The PDK used here is ASAP7 with modified .lib files: the timing, capacitance and power values were changed, while the .lef, .gds and wire RC files are unchanged. All results below are for the modified .lib, and differ from what the original PDK gives.

[config.mk]
export PLATFORM = asap7
export DESIGN_NAME = id_ex_stage
export DESIGN_NICKNAME = d
export VERILOG_FILES = /design/src/rtl/id_ex_stage.sv
export SDC_FILE = /design/constraint.sdc
export NUM_CORES = 1
export LEC_CHECK = 0
export ABC_CLOCK_PERIOD_IN_PS = 391
export BUFFER_PORTS_ARGS = -buffer_cell BUFx2_ASAP7_75t_R
export CAP_MARGIN = 20
export CORE_MARGIN = 1.5
export CORE_UTILIZATION = 37
export CORNER = TC
export DETAILED_ROUTE_END_ITERATION = 16
export HOLD_SLACK_MARGIN = 10.0
export PLACE_DENSITY = 0.75
export SYNTH_ARGS = -nofsm -noshare
export SYNTH_HDL_FRONTEND = slang
export SYNTH_SLANG_ARGS = --single-unit
export TC_NLDM_LIB_FILES = /design/modified/asap7sc7p5t_AO_RVT_TT_nldm_211120.lib /design/modified/asap7sc7p5t_INVBUF_RVT_TT_nldm_220122.lib /design/modified/asap7sc7p5t_OA_RVT_TT_nldm_211120.lib /design/modified/asap7sc7p5t_SIMPLE_RVT_TT_nldm_211120.lib /design/modified/asap7sc7p5t_SEQ_RVT_TT_nldm_220123.lib
[constraint.sdc]
# times in ps, capacitances in fF
create_clock -name clk_i -period 391 [get_ports clk_i]
set_input_delay 0 -clock clk_i [delete_from_list [all_inputs] [get_ports clk_i]]
set_output_delay 0 -clock clk_i [all_outputs]
set_load 2 [all_outputs]
[src/rtl/id_ex_stage.sv]
`default_nettype none
// ============================================================================
// Module   : id_ex_stage
// Purpose  : ID/EX pipeline register with load-use hazard detection,
//            write-back bypass on operand capture and a saturating bubble count.
// Revision : 1.0 - initial release
// ============================================================================
module id_ex_stage #(
  parameter int CNT_W = 16
) (
  input  logic             clk_i,
  input  logic             rst_i,
  input  logic             stall_i,
  input  logic             flush_i,
  input  logic             valid_i,
  input  logic [7:0]       ctrl_i,
  input  logic [31:0]      RSdata_i,
  input  logic [31:0]      RTdata_i,
  input  logic [31:0]      imm_i,
  input  logic [4:0]       RSaddr_i,
  input  logic [4:0]       RTaddr_i,
  input  logic [4:0]       RDaddr_i,
  input  logic             WB_RegWrite_i,
  input  logic [4:0]       WB_RegAddr_i,
  input  logic [31:0]      WB_data_i,
  output logic             valid_o,
  output logic [7:0]       ctrl_o,
  output logic [31:0]      RSdata_o,
  output logic [31:0]      RTdata_o,
  output logic [31:0]      imm_o,
  output logic [4:0]       RSaddr_o,
  output logic [4:0]       RTaddr_o,
  output logic [4:0]       RDaddr_o,
  output logic             hazard_o,
  output logic [CNT_W-1:0] bubble_cnt_o
);

  localparam logic [1:0]       ACT_LOAD   = 2'd0;
  localparam logic [1:0]       ACT_HOLD   = 2'd1;
  localparam logic [1:0]       ACT_BUBBLE = 2'd2;
  localparam logic [CNT_W-1:0] CNT_MAX    = '1;
  localparam logic [CNT_W-1:0] CNT_ONE    = CNT_W'(1);

  logic             valid_q,    valid_d;
  logic [7:0]       ctrl_q,     ctrl_d;
  logic [31:0]      rs_data_q,  rs_data_d;
  logic [31:0]      rt_data_q,  rt_data_d;
  logic [31:0]      imm_q,      imm_d;
  logic [4:0]       rs_addr_q,  rs_addr_d;
  logic [4:0]       rt_addr_q,  rt_addr_d;
  logic [4:0]       rd_addr_q,  rd_addr_d;
  logic [CNT_W-1:0] cnt_q,      cnt_d;

  logic [1:0]  w_act;
  logic        w_hazard;
  logic        w_rs_byp;
  logic        w_rt_byp;
  logic        w_rt_match;

  // A load in EX whose destination is read by the instruction in ID.
  assign w_rt_match = (rt_addr_q == RSaddr_i) | (rt_addr_q == RTaddr_i);
  assign w_hazard   = valid_q & ctrl_q[5] & (rt_addr_q != 5'd0) & valid_i & w_rt_match;

  // Register 0 is hard-wired zero, so it is never bypassed.
  assign w_rs_byp = WB_RegWrite_i & (WB_RegAddr_i != 5'd0) & (WB_RegAddr_i == RSaddr_i);
  assign w_rt_byp = WB_RegWrite_i & (WB_RegAddr_i != 5'd0) & (WB_RegAddr_i == RTaddr_i);

  always_comb begin
    w_act = ACT_LOAD;
    if (stall_i) begin
      w_act = ACT_HOLD;
    end else if (flush_i | w_hazard) begin
      w_act = ACT_BUBBLE;
    end
  end

  always_comb begin
    valid_d   = valid_q;
    ctrl_d    = ctrl_q;
    rs_data_d = rs_data_q;
    rt_data_d = rt_data_q;
    imm_d     = imm_q;
    rs_addr_d = rs_addr_q;
    rt_addr_d = rt_addr_q;
    rd_addr_d = rd_addr_q;
    cnt_d     = cnt_q;
    case (w_act)
      ACT_BUBBLE: begin
        valid_d   = 1'b0;
        ctrl_d    = 8'h00;
        rs_data_d = 32'h0;
        rt_data_d = 32'h0;
        imm_d     = 32'h0;
        rs_addr_d = 5'd0;
        rt_addr_d = 5'd0;
        rd_addr_d = 5'd0;
        cnt_d     = (cnt_q == CNT_MAX) ? cnt_q : cnt_q + CNT_ONE;
      end
      ACT_LOAD: begin
        valid_d   = valid_i;
        ctrl_d    = ctrl_i;
        rs_data_d = w_rs_byp ? WB_data_i : RSdata_i;
        rt_data_d = w_rt_byp ? WB_data_i : RTdata_i;
        imm_d     = imm_i;
        rs_addr_d = RSaddr_i;
        rt_addr_d = RTaddr_i;
        rd_addr_d = RDaddr_i;
      end
      default: begin
      end
    endcase
  end

  always_ff @(posedge clk_i) begin
    if (rst_i) begin
      valid_q   <= 1'b0;
      ctrl_q    <= 8'h00;
      rs_data_q <= 32'h0;
      rt_data_q <= 32'h0;
      imm_q     <= 32'h0;
      rs_addr_q <= 5'd0;
      rt_addr_q <= 5'd0;
      rd_addr_q <= 5'd0;
      cnt_q     <= '0;
    end else begin
      valid_q   <= valid_d;
      ctrl_q    <= ctrl_d;
      rs_data_q <= rs_data_d;
      rt_data_q <= rt_data_d;
      imm_q     <= imm_d;
      rs_addr_q <= rs_addr_d;
      rt_addr_q <= rt_addr_d;
      rd_addr_q <= rd_addr_d;
      cnt_q     <= cnt_d;
    end
  end

  assign valid_o      = valid_q;
  assign ctrl_o       = ctrl_q;
  assign RSdata_o     = rs_data_q;
  assign RTdata_o     = rt_data_q;
  assign imm_o        = imm_q;
  assign RSaddr_o     = rs_addr_q;
  assign RTaddr_o     = rt_addr_q;
  assign RDaddr_o     = rd_addr_q;
  assign hazard_o     = w_hazard;
  assign bubble_cnt_o = cnt_q;

endmodule
`default_nettype wire

[asap7_excerpts/config.mk]
# Excerpt of asap7/config.mk
# A value set with ?= is a default, which the design's own settings replace.
export DONT_USE_CELLS          = *x1p*_ASAP7* *xp*_ASAP7*
export DONT_USE_CELLS          += SDF* ICG*
export MIN_ROUTING_LAYER       ?= M2
export MIN_CLK_ROUTING_LAYER   ?= M4
export MAX_ROUTING_LAYER       ?= M7
[asap7_excerpts/tech.lef]
# Excerpt of asap7/lef/asap7_tech_1x_201209.lef
LAYER M1
  TYPE ROUTING ;
  DIRECTION VERTICAL ;
  PITCH 0.036 ;
  WIDTH 0.018 ;
END M1
LAYER M2
  TYPE ROUTING ;
  DIRECTION HORIZONTAL ;
  WIDTH 0.018 ;
  PITCH 0.045 0.036 ;
END M2
LAYER M3
  TYPE ROUTING ;
  DIRECTION VERTICAL ;
  PITCH 0.036 ;
  WIDTH 0.018 ;
END M3
LAYER M4
  TYPE ROUTING ;
  DIRECTION HORIZONTAL ;
  PITCH 0.048 ;
  WIDTH 0.024 ;
END M4
LAYER M5
  TYPE ROUTING ;
  DIRECTION VERTICAL ;
  PITCH 0.048 ;
  WIDTH 0.024 ;
END M5
LAYER M6
  TYPE ROUTING ;
  DIRECTION HORIZONTAL ;
  PITCH 0.064 ;
  WIDTH 0.032 ;
END M6
LAYER M7
  TYPE ROUTING ;
  DIRECTION VERTICAL ;
  PITCH 0.064 ;
  WIDTH 0.032 ;
  TYPE ROUTING ;
  DIRECTION VERTICAL ;
END M7
# Excerpt of asap7/lef/asap7sc7p5t_28_R_1x_220121a.lef
SITE asap7sc7p5t
  CLASS CORE ;
  SIZE 0.054 BY 0.270 ;
END asap7sc7p5t
[asap7_excerpts/setRC.tcl]
# Excerpt of asap7/setRC.tcl
# kohm/um and fF/um, for estimates until the routed wires are extracted.
set_layer_rc -layer M2 -resistance 4.62311E-02 -capacitance 1.84542E-01
set_layer_rc -layer M3 -resistance 3.63251E-02 -capacitance 1.53955E-01
set_layer_rc -layer M4 -resistance 2.03083E-02 -capacitance 1.89434E-01
set_layer_rc -layer M5 -resistance 1.93005E-02 -capacitance 1.71593E-01
set_layer_rc -layer M6 -resistance 1.18619E-02 -capacitance 1.76146E-01
set_layer_rc -layer M7 -resistance 1.25311E-02 -capacitance 1.47030E-01
set_wire_rc -signal -resistance 3.23151E-02 -capacitance 1.73323E-01
set_wire_rc -clock -resistance 5.13971E-02 -capacitance 1.44549E-01
[asap7_excerpts/modified/cells.lib]
/* Modified .lib (not the original ASAP7 values) */
/* Excerpt of the modified library that the flow read. Cells: for some kinds of gate, the type with
   the most total area after synthesis (run 1). It also covers part of the worst setup path after
   synthesis (run 1). Delay tables are given for some arcs of that path, cut to the rows and columns
   near its slews and loads. Where several tables fit an arc's edges, the slowest sets its delay;
   tables that set no delay on this path are left out. Further tables are examples, with their first
   few index points only. Units and nominal conditions, the same in each file, are given once. Other
   cells, attributes and tables are omitted. */
/* /design/modified/asap7sc7p5t_AO_RVT_TT_nldm_211120.lib (modified) */
library (asap7sc7p5t_AO_RVT_TT_nldm_211120) {
  delay_model : table_lookup;
  capacitive_load_unit (1,ff);
  leakage_power_unit : "1pW";
  time_unit : "1ps";
  voltage_unit : "1V";
  input_threshold_pct_fall : 50;
  input_threshold_pct_rise : 50;
  nom_voltage : 0.7;
  output_threshold_pct_fall : 50;
  output_threshold_pct_rise : 50;
  slew_lower_threshold_pct_fall : 10;
  slew_lower_threshold_pct_rise : 10;
  slew_upper_threshold_pct_fall : 90;
  slew_upper_threshold_pct_rise : 90;
  lu_table_template (delay_template_7x7_x1) {
    variable_1 : input_net_transition;
    variable_2 : total_output_net_capacitance;
  }
  power_lut_template (power_template_7x7_x1) {
    variable_1 : input_transition_time;
    variable_2 : total_output_net_capacitance;
  }
  cell (AO32x1_ASAP7_75t_R) {
    area : 0.11664;
    leakage_power () {
      value : 117.759;
    }
    pin (Y) {
      direction : output;
      function : "(A1 * A2 * A3) + (B1 * B2)";
      timing () {
        related_pin : "A1";
        timing_sense : positive_unate;
        timing_type : combinational;
        cell_rise (delay_template_7x7_x1) {
          index_1 ("5, 10, 20");
          index_2 ("0.72, 1.44");
          values ( \
            "16.3145, 19.0203", \
            "17.2679, 20.0133", \
            "19.5299, 22.268" \
          );
        }
      }
      internal_power () {
        related_pin : "B2";
        when : "(!A1 * !A2 * !A3 * B1)";
        rise_power (power_template_7x7_x1) {
          index_1 ("5, 10, 20");
          index_2 ("0.72, 1.44, 2.88");
          values ( \
            "0.0924597, 0.0958131, 0.0992682", \
            "0.0901881, 0.0935028, 0.0970452", \
            "0.0867023, 0.0891782, 0.0917964" \
          );
        }
      }
    }
    pin (A1) {
      direction : input;
      capacitance : 0.577759;
    }
    pin (A2) {
      direction : input;
      capacitance : 0.479403;
    }
    pin (A3) {
      direction : input;
      capacitance : 0.535126;
    }
    pin (B1) {
      direction : input;
      capacitance : 0.509509;
    }
    pin (B2) {
      direction : input;
      capacitance : 0.461303;
    }
  }
}
/* /design/modified/asap7sc7p5t_INVBUF_RVT_TT_nldm_220122.lib (modified) */
library (asap7sc7p5t_INVBUF_RVT_TT_nldm_211120) {
  lu_table_template (delay_template_7x7_x1) {
    variable_1 : input_net_transition;
    variable_2 : total_output_net_capacitance;
  }
  cell (BUFx2_ASAP7_75t_R) {
    area : 0.0729;
    leakage_power () {
      value : 259.209;
    }
    pin (Y) {
      direction : output;
      function : "A";
    }
    pin (A) {
      direction : input;
      capacitance : 0.523593;
    }
  }
  cell (BUFx6f_ASAP7_75t_R) {
    area : 0.1458;
    pin (Y) {
      direction : output;
      function : "A";
      timing () {
        related_pin : "A";
        timing_sense : positive_unate;
        timing_type : combinational;
        cell_fall (delay_template_7x7_x1) {
          index_1 ("20, 40");
          index_2 ("5.76, 11.52, 23.04");
          values ( \
            "20.1919, 23.4322, 29.1989", \
            "25.458, 28.8109, 34.6249" \
          );
        }
      }
    }
    pin (A) {
      direction : input;
      capacitance : 1.17881;
    }
  }
  cell (INVx1_ASAP7_75t_R) {
    area : 0.04374;
    leakage_power () {
      value : 57.2979;
    }
    pin (Y) {
      direction : output;
      function : "!A";
      timing () {
        related_pin : "A";
        timing_sense : negative_unate;
        timing_type : combinational;
        cell_rise (delay_template_7x7_x1) {
          index_1 ("5, 10, 20");
          index_2 ("0.72, 1.44");
          values ( \
            "7.80508, 11.1206", \
            "9.83028, 13.126", \
            "13.1003, 17.2535" \
          );
        }
      }
    }
    pin (A) {
      direction : input;
      capacitance : 0.793508;
    }
  }
}
/* /design/modified/asap7sc7p5t_OA_RVT_TT_nldm_211120.lib (modified) */
library (asap7sc7p5t_OA_RVT_TT_nldm_211120) {
  lu_table_template (delay_template_7x7_x1) {
    variable_1 : input_net_transition;
    variable_2 : total_output_net_capacitance;
  }
  cell (OA211x2_ASAP7_75t_R) {
    area : 0.11664;
    leakage_power () {
      value : 204.395;
    }
    pin (Y) {
      direction : output;
      function : "(A1 * B * C) + (A2 * B * C)";
    }
    pin (A1) {
      direction : input;
      capacitance : 0.678448;
    }
    pin (A2) {
      direction : input;
      capacitance : 0.718502;
    }
    pin (B) {
      direction : input;
      capacitance : 0.547399;
    }
    pin (C) {
      direction : input;
      capacitance : 0.562191;
    }
  }
  cell (OA221x2_ASAP7_75t_R) {
    area : 0.23328;
    pin (Y) {
      direction : output;
      function : "(A1 * B1 * C) + (A1 * B2 * C) + (A2 * B1 * C) + (A2 * B2 * C)";
      timing () {
        related_pin : "B1";
        timing_sense : positive_unate;
        timing_type : combinational;
        when : "(A1 * !A2 * !B2 * C)";
        cell_fall (delay_template_7x7_x1) {
          index_1 ("10, 20, 40, 80");
          index_2 ("1.44, 2.88, 5.76");
          values ( \
            "41.2496, 46.2047, 54.1421", \
            "44.2785, 49.2308, 57.1665", \
            "50.6289, 55.5744, 63.5106", \
            "61.4133, 66.5822, 74.7302" \
          );
        }
      }
    }
    pin (A1) {
      direction : input;
      capacitance : 1.20382;
    }
    pin (A2) {
      direction : input;
      capacitance : 1.29007;
    }
    pin (B1) {
      direction : input;
      capacitance : 1.17816;
    }
    pin (B2) {
      direction : input;
      capacitance : 1.26845;
    }
    pin (C) {
      direction : input;
      capacitance : 1.24839;
    }
  }
}
/* /design/modified/asap7sc7p5t_SIMPLE_RVT_TT_nldm_211120.lib (modified) */
library (asap7sc7p5t_SIMPLE_RVT_TT_nldm_211120) {
  lu_table_template (delay_template_7x7_x1) {
    variable_1 : input_net_transition;
    variable_2 : total_output_net_capacitance;
  }
  power_lut_template (power_template_7x7_x1) {
    variable_1 : input_transition_time;
    variable_2 : total_output_net_capacitance;
  }
  cell (AND3x1_ASAP7_75t_R) {
    area : 0.08748;
    leakage_power () {
      value : 89.6764;
    }
    pin (Y) {
      direction : output;
      function : "(A * B * C)";
      internal_power () {
        related_pin : "C";
        rise_power (power_template_7x7_x1) {
          index_1 ("5, 10");
          index_2 ("0.72, 1.44, 2.88");
          values ( \
            "0.0961498, 0.100344, 0.104852", \
            "0.092988, 0.09699, 0.101525" \
          );
        }
      }
    }
    pin (A) {
      direction : input;
      capacitance : 0.760784;
    }
    pin (B) {
      direction : input;
      capacitance : 0.713389;
    }
    pin (C) {
      direction : input;
      capacitance : 0.712454;
    }
  }
  cell (AND3x2_ASAP7_75t_R) {
    area : 0.10206;
    pin (Y) {
      direction : output;
      function : "(A * B * C)";
      timing () {
        related_pin : "B";
        timing_sense : positive_unate;
        timing_type : combinational;
        cell_rise (delay_template_7x7_x1) {
          index_1 ("10, 20, 40, 80");
          index_2 ("1.44, 2.88");
          values ( \
            "29.9313, 34.2892", \
            "32.3221, 36.6615", \
            "36.8585, 41.2179", \
            "44.0127, 48.5444" \
          );
        }
      }
    }
    pin (A) {
      direction : input;
      capacitance : 0.761691;
    }
    pin (B) {
      direction : input;
      capacitance : 0.710538;
    }
    pin (C) {
      direction : input;
      capacitance : 0.753507;
    }
  }
  cell (NAND2x1_ASAP7_75t_R) {
    area : 0.08748;
    leakage_power () {
      value : 144.152;
    }
    pin (Y) {
      direction : output;
      function : "(!A) + (!B)";
    }
    pin (A) {
      direction : input;
      capacitance : 1.0694;
    }
    pin (B) {
      direction : input;
      capacitance : 1.06956;
    }
  }
  cell (NAND3x2_ASAP7_75t_R) {
    area : 0.2916;
    pin (Y) {
      direction : output;
      function : "(!A) + (!B) + (!C)";
      timing () {
        related_pin : "B";
        timing_sense : negative_unate;
        timing_type : combinational;
        cell_rise (delay_template_7x7_x1) {
          index_1 ("10, 20, 40");
          index_2 ("1.44, 2.88");
          values ( \
            "15.6449, 19.0105", \
            "19.5472, 22.9874", \
            "26.2117, 30.5466" \
          );
        }
      }
    }
    pin (A) {
      direction : input;
      capacitance : 2.85535;
    }
    pin (B) {
      direction : input;
      capacitance : 2.79112;
    }
    pin (C) {
      direction : input;
      capacitance : 2.57544;
    }
  }
  cell (NOR2x1_ASAP7_75t_R) {
    area : 0.08748;
    leakage_power () {
      value : 75.4978;
    }
    pin (Y) {
      direction : output;
      function : "(!A * !B)";
      timing () {
        related_pin : "A";
        timing_sense : negative_unate;
        timing_type : combinational;
        cell_rise (delay_template_7x7_x1) {
          index_1 ("5, 10, 20");
          index_2 ("0.72, 1.44, 2.88");
          values ( \
            "10.2557, 13.356, 19.4637", \
            "11.9173, 15.042, 21.1814", \
            "14.5553, 18.0323, 24.2046" \
          );
        }
      }
    }
    pin (A) {
      direction : input;
      capacitance : 1.42193;
    }
    pin (B) {
      direction : input;
      capacitance : 1.4444;
    }
  }
  cell (OR5x1_ASAP7_75t_R) {
    area : 0.11664;
    leakage_power () {
      value : 135.975;
    }
    pin (Y) {
      direction : output;
      function : "(A) + (B) + (C) + (D) + (E)";
      timing () {
        related_pin : "A";
        timing_sense : positive_unate;
        timing_type : combinational;
        cell_fall (delay_template_7x7_x1) {
          index_1 ("20, 40, 80");
          index_2 ("0.72, 1.44, 2.88");
          values ( \
            "47.5994, 53.0513, 61.763", \
            "54.0774, 59.3252, 68.0082", \
            "64.8932, 70.4642, 79.3313" \
          );
        }
      }
    }
    pin (A) {
      direction : input;
      capacitance : 0.495995;
    }
    pin (B) {
      direction : input;
      capacitance : 0.45088;
    }
    pin (C) {
      direction : input;
      capacitance : 0.449286;
    }
    pin (D) {
      direction : input;
      capacitance : 0.449891;
    }
    pin (E) {
      direction : input;
      capacitance : 0.485706;
    }
  }
  cell (XNOR2x2_ASAP7_75t_R) {
    area : 0.16038;
    leakage_power () {
      value : 276.748;
    }
    pin (Y) {
      direction : output;
      function : "(A * B) + (!A * !B)";
      timing () {
        related_pin : "A";
        timing_sense : positive_unate;
        timing_type : combinational;
        when : "B";
        cell_rise (delay_template_7x7_x1) {
          index_1 ("5, 10, 20");
          index_2 ("1.44, 2.88, 5.76");
          values ( \
            "20.1097, 23.5035, 29.3317", \
            "21.17, 24.5633, 30.3927", \
            "23.2345, 26.6166, 32.4243" \
          );
        }
      }
    }
    pin (A) {
      direction : input;
      capacitance : 1.18664;
    }
    pin (B) {
      direction : input;
      capacitance : 1.14722;
    }
  }
}
/* /design/modified/asap7sc7p5t_SEQ_RVT_TT_nldm_220123.lib (modified) */
library (asap7sc7p5t_SEQ_RVT_TT_nldm_220123) {
  lu_table_template (delay_template_7x7) {
    variable_1 : input_net_transition;
    variable_2 : total_output_net_capacitance;
  }
  power_lut_template (passive_power_template_7x1) {
    variable_1 : input_transition_time;
  }
  cell (DFFHQNx1_ASAP7_75t_R) {
    area : 0.2916;
    leakage_power () {
      value : 406.634;
    }
    pin (QN) {
      direction : output;
      function : "IQN";
      timing () {
        related_pin : "CLK";
        timing_sense : non_unate;
        timing_type : rising_edge;
        cell_fall (delay_template_7x7) {
          index_1 ("5, 10");
          index_2 ("2.88, 5.76");
          values ( \
            "70.7339, 85.6454", \
            "72.8197, 87.7318" \
          );
        }
      }
    }
    pin (CLK) {
      direction : input;
      capacitance : 0.612409;
      internal_power () {
        when : "(!D * !QN)";
        fall_power (passive_power_template_7x1) {
          index_1 ("5, 10, 20");
          values ( \
            "0.648436, 0.644558, 0.637892" \
          );
        }
      }
    }
    pin (D) {
      direction : input;
      capacitance : 0.72088;
    }
    ff (IQN,IQNN) {
      clocked_on : "CLK";
      next_state : "!D";
    }
  }
}
The following results are with the modified .lib, not the original.
Word-level counts from Yosys, hierarchy flattened
Cells that the tools add are included.
{ "op_classes": {"n_bitwise": 10, "reduce_logical": 5, "muxes": 12, "magnitude_cmp": 0, "n_shift": 0, "eq_ne": 6, "add_sub_neg": 1, "multipliers": 0, "div_mod_pow": 0} }
{ "op_table": {"columns": ["op", "n"], "rows": [
  ["one-hot mux 32 bit (2 select lines)", 3],
  ["two-way mux 32 bit", 2],
  ["one-hot mux 5 bit (2 select lines)", 3],
  ["equality test 5 bit", 4],
  ["adder 16 x 1 -> 16 bit, second input constant", 1],
  ["equality test 16 bit, second input constant", 1],
  ["one-hot mux 8 bit (2 select lines)", 1],
  ["nonzero test 5 bit", 2],
  ["AND 1 bit", 7],
  ["two-way mux 2 bit", 2],
  ["equality test 2 bit, second input constant", 1],
  ["zero test 2 bit", 1],
  ["bitwise OR 1 bit", 2],
  ["one-hot mux 1 bit (2 select lines)", 1],
  ["AND reduction 2 bit", 1],
  ["nonzero test 2 bit", 1],
  ["NOT 1 bit", 1]
]} }
{ "totals": {"memories": 0, "latch_bits": 0, "output_inout_bits": 137, "register_bits": 136, "romBits": 0, "mem_bits_rw": 0} }

Depth between registers and ports, before layout
Gate-level depths: netlist (run 1).
{ "depth": {"ltp_word": 9, "ltp_mapped": 8, "ltp_nobuf": 6} }

Least setup slack after synthesis (run 1)
OpenSTA, ideal clock, no wires.
{ "synth_timing": {"path_type": "reg2reg", "start": "reg cnt_q[0], in the netlist bubble_cnt_o[0]", "end": "reg cnt_q[8], in the netlist bubble_cnt_o[8]", "path_stages_with_launch": 9, "path_buffers": 2, "period_less_slack_ps": 410.2, "path_slack_ps": -19.2, "arrival_time_ps": 385.8, "path_cell_list": "DFFHQNx1 OR5x1 BUFx3 OR3x2 OR3x2 OA221x2 BUFx6f NAND3x2 AND3x2"} }
{ "synth_between": {"elab_chain_cells": 3, "word_cells_on_any_way": 4, "classes_between": "1 x add/sub; 1 x eq/ne; 1 x bitwise; 1 x reduce/logical"} }
{ "synth_rtl": {"columns": ["item", "line", "rtl"], "rows": [
  ["from (decl)", "52", "logic [CNT_W-1:0] cnt_q, cnt_d;"],
  ["from (signal assigned)", "134", "cnt_q <= cnt_d;"],
  ["parallel branches: the longest is 3 deep, another holds adder 16 x 1 -> 16 bit", null, null]
]} }
Several ways; the timed one is not identified.
A chain may end at the register's enable or synchronous reset.

Worst setup path after layout (run 1)
{ "layout_timing": {"start": "reg rt_addr_q[3], in the netlist RTaddr_o[3]", "end": "reg rt_data_q[28], in the netlist RTdata_o[28]"} }
{ "layout_between": {"elab_chain_cells": 9, "word_cells_on_any_way": 14, "classes_between": "3 x eq/ne; 3 x mux; 5 x bitwise; 3 x reduce/logical"} }
{ "layout_rtl": {"columns": ["item", "line", "rtl"], "rows": [
  ["from (decl)", "50", "logic [4:0] rt_addr_q, rt_addr_d;"],
  ["from (signal assigned)", "132", "rt_addr_q <= rt_addr_d;"],
  ["nonzero test 5 bit", "62", "assign w_hazard = valid_q & ctrl_q[5] & (rt_addr_q != 5'd0) & valid_i & w_rt_match;"],
  ["AND 1 bit (2 in a row)", "62", null],
  ["AND 1 bit *", "62", null],
  ["bitwise OR 1 bit *", "72", "end else if (flush_i | w_hazard) begin"],
  ["two-way mux 2 bit *", "72", null],
  ["two-way mux 2 bit *", "70", "if (stall_i) begin"],
  ["equality test 2 bit or zero test 2 bit (tied branches)", "87", "case (w_act)"],
  ["one-hot mux 32 bit (2 select lines) or nonzero test 2 bit (tied branches)", null, null],
  ["to (signal assigned)", "129", "rt_data_q <= rt_data_d;"],
  ["to (decl)", "47", "logic [31:0] rt_data_q, rt_data_d;"]
]} }
Mark *: on every way between the ends. The rest lies on a longest branch, timed or not.

Cells and area after synthesis (run 1), for the excerpt's cell types
{ "synth_cell_usage": {"columns": ["cell", "n", "total_area_um2"], "rows": [
  ["DFFHQNx1", 136, 39.658],
  ["AO32x1", 120, 13.997],
  ["AND3x1", 73, 6.386],
  ["INVx1", 142, 6.211],
  ["BUFx2", 62, 4.520],
  ["XNOR2x2", 21, 3.368],
  ["NAND2x1", 8, 0.700],
  ["NAND3x2", 2, 0.583],
  ["OR5x1", 4, 0.467],
  ["NOR2x1", 5, 0.437],
  ["BUFx6f", 2, 0.292],
  ["OA211x2", 2, 0.233],
  ["OA221x2", 1, 0.233],
  ["AND3x2", 2, 0.204],
  ["other types (15)", 100, 9.462],
  ["total", 680, 86.751]
]} }

Slew, load and delay along the worst setup path after synthesis (run 1)
OpenSTA, ideal clock, no wires.
{ "synth_launch": {"path_type": "reg2reg", "launch_clk_at_ps": 0.0} }
{ "synth_arcs": {"columns": ["cell", "pins", "edge_in_out", "input_transition_ps", "output_load_fF", "cell_delay_ps", "t_out_ps"], "rows": [
  ["DFFHQNx1", "CLK -> QN", "rise -> fall", 0.0, 3.90, 73.9, 73.9],
  ["OR5x1", "A -> Y", "fall -> fall", 49.7, 0.62, 55.9, 129.8],
  ["BUFx3", "A -> Y", "fall -> fall", 18.8, 4.19, 21.9, 151.8],
  ["OR3x2", "B -> Y", "fall -> fall", 12.2, 3.07, 48.6, 200.4],
  ["OR3x2", "C -> Y", "fall -> fall", 24.4, 3.95, 54.8, 255.2],
  ["OA221x2", "B1 -> Y", "fall -> fall", 28.0, 4.06, 55.0, 310.2],
  ["BUFx6f", "A -> Y", "fall -> fall", 28.3, 10.87, 25.3, 335.5],
  ["NAND3x2", "B -> Y", "fall -> rise", 15.0, 1.82, 18.5, 354.0],
  ["AND3x2", "B -> Y", "rise -> rise", 27.5, 0.72, 31.8, 385.8]
]} }
{ "synth_capture": {"arrival_time_ps": 385.8, "required_ps": 366.6, "path_slack_ps": -19.2} }

The following results are with the modified .lib, not the original.
==> summary.md, run 1 <==
| Metric | Value |
|---|---|
| RSZ-0062 raised after global routing | `yes` |
| Latest clock arrival within the worst-skew pair | `73 ps` |
| H-Tree Depth | `4` |
| Final WS setup | `7.22 ps` |
| CTS root buf | `BUFx4` |
| R2R setup slack | `7 ps` |
| Final worst path period need | `384 ps` |
| Slowest CP cell | `DFFHQNx1` |
| Clk_skew | `7.92 ps` |
| CP startpoint kind | `flip-flop` |
| First-pass GRT wire length | `4400 um` |
| Routed WL per cell | `2.29 um` |
| Most frequent cells after synthesis | `INVx1 (142), DFFHQNx1 (136), AO32x1 (120), AO21x1 (75), AND3x1 (73)` |
| Reg-to-reg startpoint | `RTaddr_o[3]` |
| Grt M3 use | `0.187` |
| Io pins | `299` |
| Die Wd | `18.3 um` |
| Detailed Routing Iterations Pass 1 | `4` |
| Most used DFF post-synth | `DFFHQNx1` |
| Seq cells post-synth | `136` |
| Total grt overflow | `0` |
| DP Worst Slack | `4.18 ps` |
| Total power | `1.29 mW` |
| # rows | `56` |
| WP buf/inv | `2` |
| Net Count, Synth | `842` |
| Most common cell in the netlist | `INVx1` |
| Hold WS | `-31.0 ps` |
| R2R cell count | `8` |
| Area Growth Syn to Fin | `73.9%` |
| Max Buffers Root-to-Sink | `2` |
| Relative slew slack | `0.454` |
| Total Nets Final | `1604` |
| Final number of setup-violating endpoints | `0` |
| CP endpoint | `RTdata_o[28]` |
| Die height | `18.3 um` |
| Share of the synthesized area in the top cell type | `0.457` |
| Setup CP Type | `flip-flop to flip-flop` |
| Worst r2r dst | `RTdata_o[28]` |
| Post-CTS resize count | `0` |
| Worst path cell trace | `XNOR2x2, OR5x1, AOI21x1, NOR2x1, AND3x1, BUFx6f, AO32x1, BUFx2` |
| Initial DRC count | `318` |
| Failing checks | `hold timing` |
| Cell Pwr Density | `8580 nW/um2` |
| Cell count along the critical path | `8` |
| Hold crit path type | `primary input to flip-flop` |
| Placer Congestion | `0.556` |
| Slew @ Worst Pin | `175 ps` |
| Max Clk Rate | `2.61 GHz` |
| Post-Synthesis Cells | `680` |
| DRT M2 WL | `1110 um` |
| M2 GRT Util | `0.216` |
| Initial Utilization | `0.375` |
| Full die area | `335 um2` |
| M4 Track Usage GR | `0.0503` |
| Total number of vias | `10600` |
| Leakage | `236 nW` |
| Synth cell types | `29` |
| Crit end category | `flip-flop` |
| Ys Warns | `1` |
| Syn avg cell area | `0.128 um2` |
| Worst setup path startpoint | `RTaddr_o[3]` |
| Fraction of the yosys area taken by sequential cells | `0.457` |
| Setup TNS | `0 ps` |
| VDD IR-drop max | `0.00372 V` |
| Clk slew on worst S/H paths | `16 ps` |
| Crit-path leading delay family | `simple AND/OR/NAND/NOR gates` |
| Routed M4 length | `503 um` |
| Dominant cells by area after synthesis | `DFFHQNx1 (46%), AO32x1 (16%), AO21x1 (7.6%), AND3x1 (7.4%), INVx1 (7.2%)` |
| CP max FO | `64` |
| Total CTS buffers | `17` |
| Arrival @ worst endpoint | `453 ps` |
| Final hold violations | `89` |
| Clock sinks | `136` |
| Max Slew Vio Count | `0` |
| GRT Max-Usage Layer | `M2` |
| Status | `finished with violations` |
| Async set or reset register ratio after synthesis | `0` |
| Finished Core Util | `0.653` |
| # diodes | `0` |
| M3 wire length | `1760 um` |
| Vias in the first global route | `8428` |
| CTS tree | `done` |
| Share of cells above drive strength 1 | `0.605` |
| Largest net degree at the start of global routing | `66` |
| Core footprint | `231 um2` |
| Post-synth top area cell | `DFFHQNx1` |
| Post-synthesis instance area | `86.8 um2` |
| Hpwl dp | `1980 um` |
| Worst Path Required | `460 ps` |
| Total Wirelength | `3590 um` |
| Final Cycle Share | `0.982` |
| Tot GR Track Use | `0.101` |
| DRT antenna net count | `0` |
| I/O Buffers | `298` |
| Max cap viols | `0` |
| Residual DRC | `0` |
| Slowest stage delay, CP | `85 ps` |
| Vias per cell | `6.74` |
## metrics by stage
step           hold slack (ps)  cell area [um2]  cells
5_1_grt                  -34.8              151   1567
2_1_floorplan            0.926             87.0    680
3_5_place_dp              15.0              109   1047
6_report                 -31.0              151   1567
3_3_place_gp              14.8              109   1047
4_1_cts                  -48.1              131   1298
## logic make-up after synthesis
logic type | synth area share
compound gates | 0.255
xor+xnor | 0.0388
buf+inv | 0.128
flops | 0.457
simple gates | 0.121
## cells in the final DEF, fill, tap and decap left out, types with 3 or more instances in the layout
master and count:
XNOR2x2 21, OR5x1 4, AND3x1 73, OR4x1 3, NAND2x1 4, DFFHQNx1 136, BUFx3 25, BUFx10 17
INVx4 4, INVx6 4, AOI21x1 5, AO21x1 75, NOR2x1 5, BUFx2 780, BUFx6f 5, NAND2x2 4
AND5x1 3, INVx1 141, AO32x1 120
## tightest hold or removal path: stages
cell and delay [ps]:
BUFx2 13, BUFx2 14, BUFx2 14, AO32x1 14
## cell type report
type / instances / area [um2]
timing repair buffer: 808 / 59.6
fill: 987 / 80.2
clock inverter: 10 / 1.22
tap: 112 / 3.27
clock buffer: 22 / 4.62
multi-input combinational: 337 / 36.2
sequential: 136 / 39.7
inverter: 142 / 6.24
## state kept, by name, summed over array words and instances, names as in the netlist
signal / count
RDaddr_o: 5
RSaddr_o: 5
RSdata_o: 32
RTaddr_o: 5
RTdata_o: 32
bubble_cnt_o: 16
ctrl_o: 8
imm_o: 32
valid_o: 1
## routing by layer
metal,vias up,share of wire
M2,5402,0.31
M1,3932,-
M7,-,0
M3,1015,0.49
M6,0,0
M4,213,0.14
M5,0,0.063
## power breakdown
group          internal, mW  switching, mW
Combinational         0.150         0.0999
Clock                 0.323          0.225
Sequential            0.488        0.00618
## worst min-delay path by stage
stage / startpoint / endpoint / cells after the start
2_1_floorplan: RDaddr_i[4] / RDaddr_o[4] / 1
3_3_place_gp: RDaddr_i[2] / RDaddr_o[2] / 2
3_5_place_dp: imm_i[23] / imm_o[23] / 2
4_1_cts: RSdata_i[12] / RSdata_o[12] / 3
5_1_grt: imm_i[30] / imm_o[30] / 4
6_report: imm_i[26] / imm_o[26] / 4
## timing repair
action / CTS / global route
setup buffers: 0 / 5
hold endpoints to repair: 132 / 120
hold buffers: 219 / 264
setup endpoints to repair: 0 / 4
(Power assumes the default switching activity.)
==> run 2, diff against run 1 <==
PLACE_DENSITY = 0.67   (was 0.75)
The following results are with the modified .lib, not the original.
==> summary.md, run 2 (synthesized netlist as in run 1, its figures left out) <==
| Metric | Value |
|---|---|
| Status | `finished with violations` |
| Failing checks | `hold timing, slew limit` |
| R2R setup slack | `12 ps` |
| CP startpoint kind | `flip-flop` |
| Latest clock arrival within the worst-skew pair | `73 ps` |
| Full die area | `335 um2` |
| Max Clk Rate | `2.64 GHz` |
| Commonest non-fill, non-tap cell in the layout | `BUFx2` |
| VDD IR-drop max | `0.00430 V` |
| Hold crit path type | `primary input to flip-flop` |
| Hold WS | `-34.2 ps` |
| Cell Pwr Density | `8630 nW/um2` |
| Slowest CP cell | `OR5x1` |
| Max cap viols | `0` |
| Total Nets Final | `1601` |
| Initial Utilization | `0.375` |
| Residual DRC | `0` |
| Die height | `18.3 um` |
| CTS tree | `done` |
| Detailed Routing Iterations Pass 1 | `4` |
| Worst Path Required | `449 ps` |
| Tot GR Track Use | `0.101` |
| Placed inst area | `110 um2` |
| Core footprint | `231 um2` |
| Finished Cell Area | `151 um2` |
| Non-Filler Instances | `1562` |
| Io pins | `299` |
| Relative slew slack | `-0.260` |
| # rows | `56` |
| Total CTS buffers | `17` |
| Number of fill cells | `1005` |
| Hpwl dp | `1960 um` |
| Commonest non-fill, non-tap cells in the layout | `BUFx2 (778), INVx1 (141), DFFHQNx1 (136)` |
| Total grt overflow | `0` |
| Slew @ Worst Pin | `403 ps` |
| Die Wd | `18.3 um` |
| Finished Core Util | `0.652` |
| Leakage | `237 nW` |
| Final Cycle Share | `0.970` |
| CTS root buf | `BUFx4` |
| Hold Path Sink | `RDaddr_o[4]` |
| M3 wire length | `1590 um` |
| Setup CP Type | `flip-flop to flip-flop` |
| Arrival @ worst endpoint | `438 ps` |
| Vias per cell | `6.55` |
| DRT antenna net count | `0` |
| DP Cell Count | `1049` |
| Clk_skew | `6.55 ps` |
| Initial DRC count | `207` |
| Routed WL per cell | `2.13 um` |
| Total number of vias | `10200` |
| Final worst path period need | `379 ps` |
| Routed M4 length | `466 um` |
| Max Slew Vio Count | `72` |
| I/O Buffers | `298` |
| CP max FO | `6` |
| WHS Path Cells | `4` |
| Clock sinks | `136` |
| Max Buffers Root-to-Sink | `2` |
| RSZ-0062 raised after global routing | `no` |
| # diodes | `0` |
| Placer Congestion | `0.559` |
| DRT M2 WL | `1060 um` |
| Clk slew on worst S/H paths | `18 ps` |
| Final hold violations | `80` |
| Crit end category | `flip-flop` |
| Share of cells above drive strength 1 | `0.605` |
| First-pass GRT wire length | `4370 um` |
| Hold path start | `RDaddr_i[4]` |
| CP dominant cell by count | `OR3x2` |
| H-Tree Depth | `4` |
| Final number of setup-violating endpoints | `0` |
| Reg-to-reg startpoint | `bubble_cnt_o[4]` |
| Total Wirelength | `3330 um` |
| Slowest stage delay, CP | `66 ps` |
| Worst path cell trace | `OR5x1, OR3x2, OR3x2, OA221x2, BUFx3, AO21x1, OA211x2` |
| R2R cell count | `7` |
| Worst r2r dst | `bubble_cnt_o[7]` |
| Largest net degree at the start of global routing | `132` |
| Area Growth Syn to Fin | `73.7%` |
| Vias in the first global route | `8244` |
## run 2: cell types whose count changed in the layout (fill, tap and decap cells not counted)
cell	delta
BUFx24	+1
INVx2	+1
INVx4	-1
INVx6	-3
INVx5	+2
NOR2x2	+1
CKINVDCx6p67	-1
BUFx10	+2
NOR2x1	-1
BUFx3	-4
BUFx2	-2
## run 2: how the worst max path moves through the flow
stage,start,end,cells past startpoint
after global placement,bubble_cnt_o[4],bubble_cnt_o[8],7
final,bubble_cnt_o[4],bubble_cnt_o[7],7
after CTS,bubble_cnt_o[4],bubble_cnt_o[7],7
after detailed placement,bubble_cnt_o[4],bubble_cnt_o[8],7
after floorplan,bubble_cnt_o[0],bubble_cnt_o[8],8
after global routing,RTaddr_o[0],RTdata_o[25],8
## run 2: worst max-delay path, delay by kind of cell (launching register included)
family / cells / cell delay [ps]
AO/OA/AOI/OAI: 3 / 113
flip-flops: 1 / 65
AND/OR/NAND/NOR: 3 / 159
buffers and inverters: 1 / 27
## run 2: layout make-up
cell class,instances,area (um2),share of cell area
repair buffers,805,59.5,0.395
flip-flops and latches,136,39.7,0.263
multi-input cells,337,36.3,0.241
inverters,142,6.24,0.0414
clock buffers,22,5.09,0.0338
well taps,112,3.27,0.0217
clock inverters,8,0.700,0.00464
## run 2: metrics by stage
step / setup WS, ps / total power [mW] / hold WS, ps / setup TNS (ps)
after floorplan: -18.0 / 0.597 / 0.926 / -100
after global placement: 18.1 / 0.658 / 14.9 / 0
after detailed placement: 16.4 / 0.658 / 15.1 / 0
after CTS: 13.9 / 1.25 / -48.3 / 0
after global routing: 1.69 / 1.32 / -35.7 / 0
final: 11.7 / 1.30 / -34.2 / 0
## run 2: metal layers
layer	GRT usage	share of wire	vias to the layer above
M1	-	-	3924
M2	0.211	0.32	5218
M3	0.179	0.48	909
M4	0.0547	0.14	180
M5	0.0551	0.063	2
M6	0	0.00060	2
M7	0	0.00060	-
## run 2: repair_timing
| action | in CTS | in global routing |
|---|---|---|
| setup endpoints to repair | 0 | 9 |
| setup buffers | 0 | 2 |
| hold endpoints to repair | 129 | 122 |
| resized for setup | 0 | 1 |
| hold buffers | 219 | 262 |
## run 2: where the power goes
group	switching, mW	leakage, nW	internal, mW	total (mW)
combinational	0.0971	167	0.151	0.248
sequential	0.00596	53.4	0.489	0.495
clock	0.209	15.7	0.349	0.558
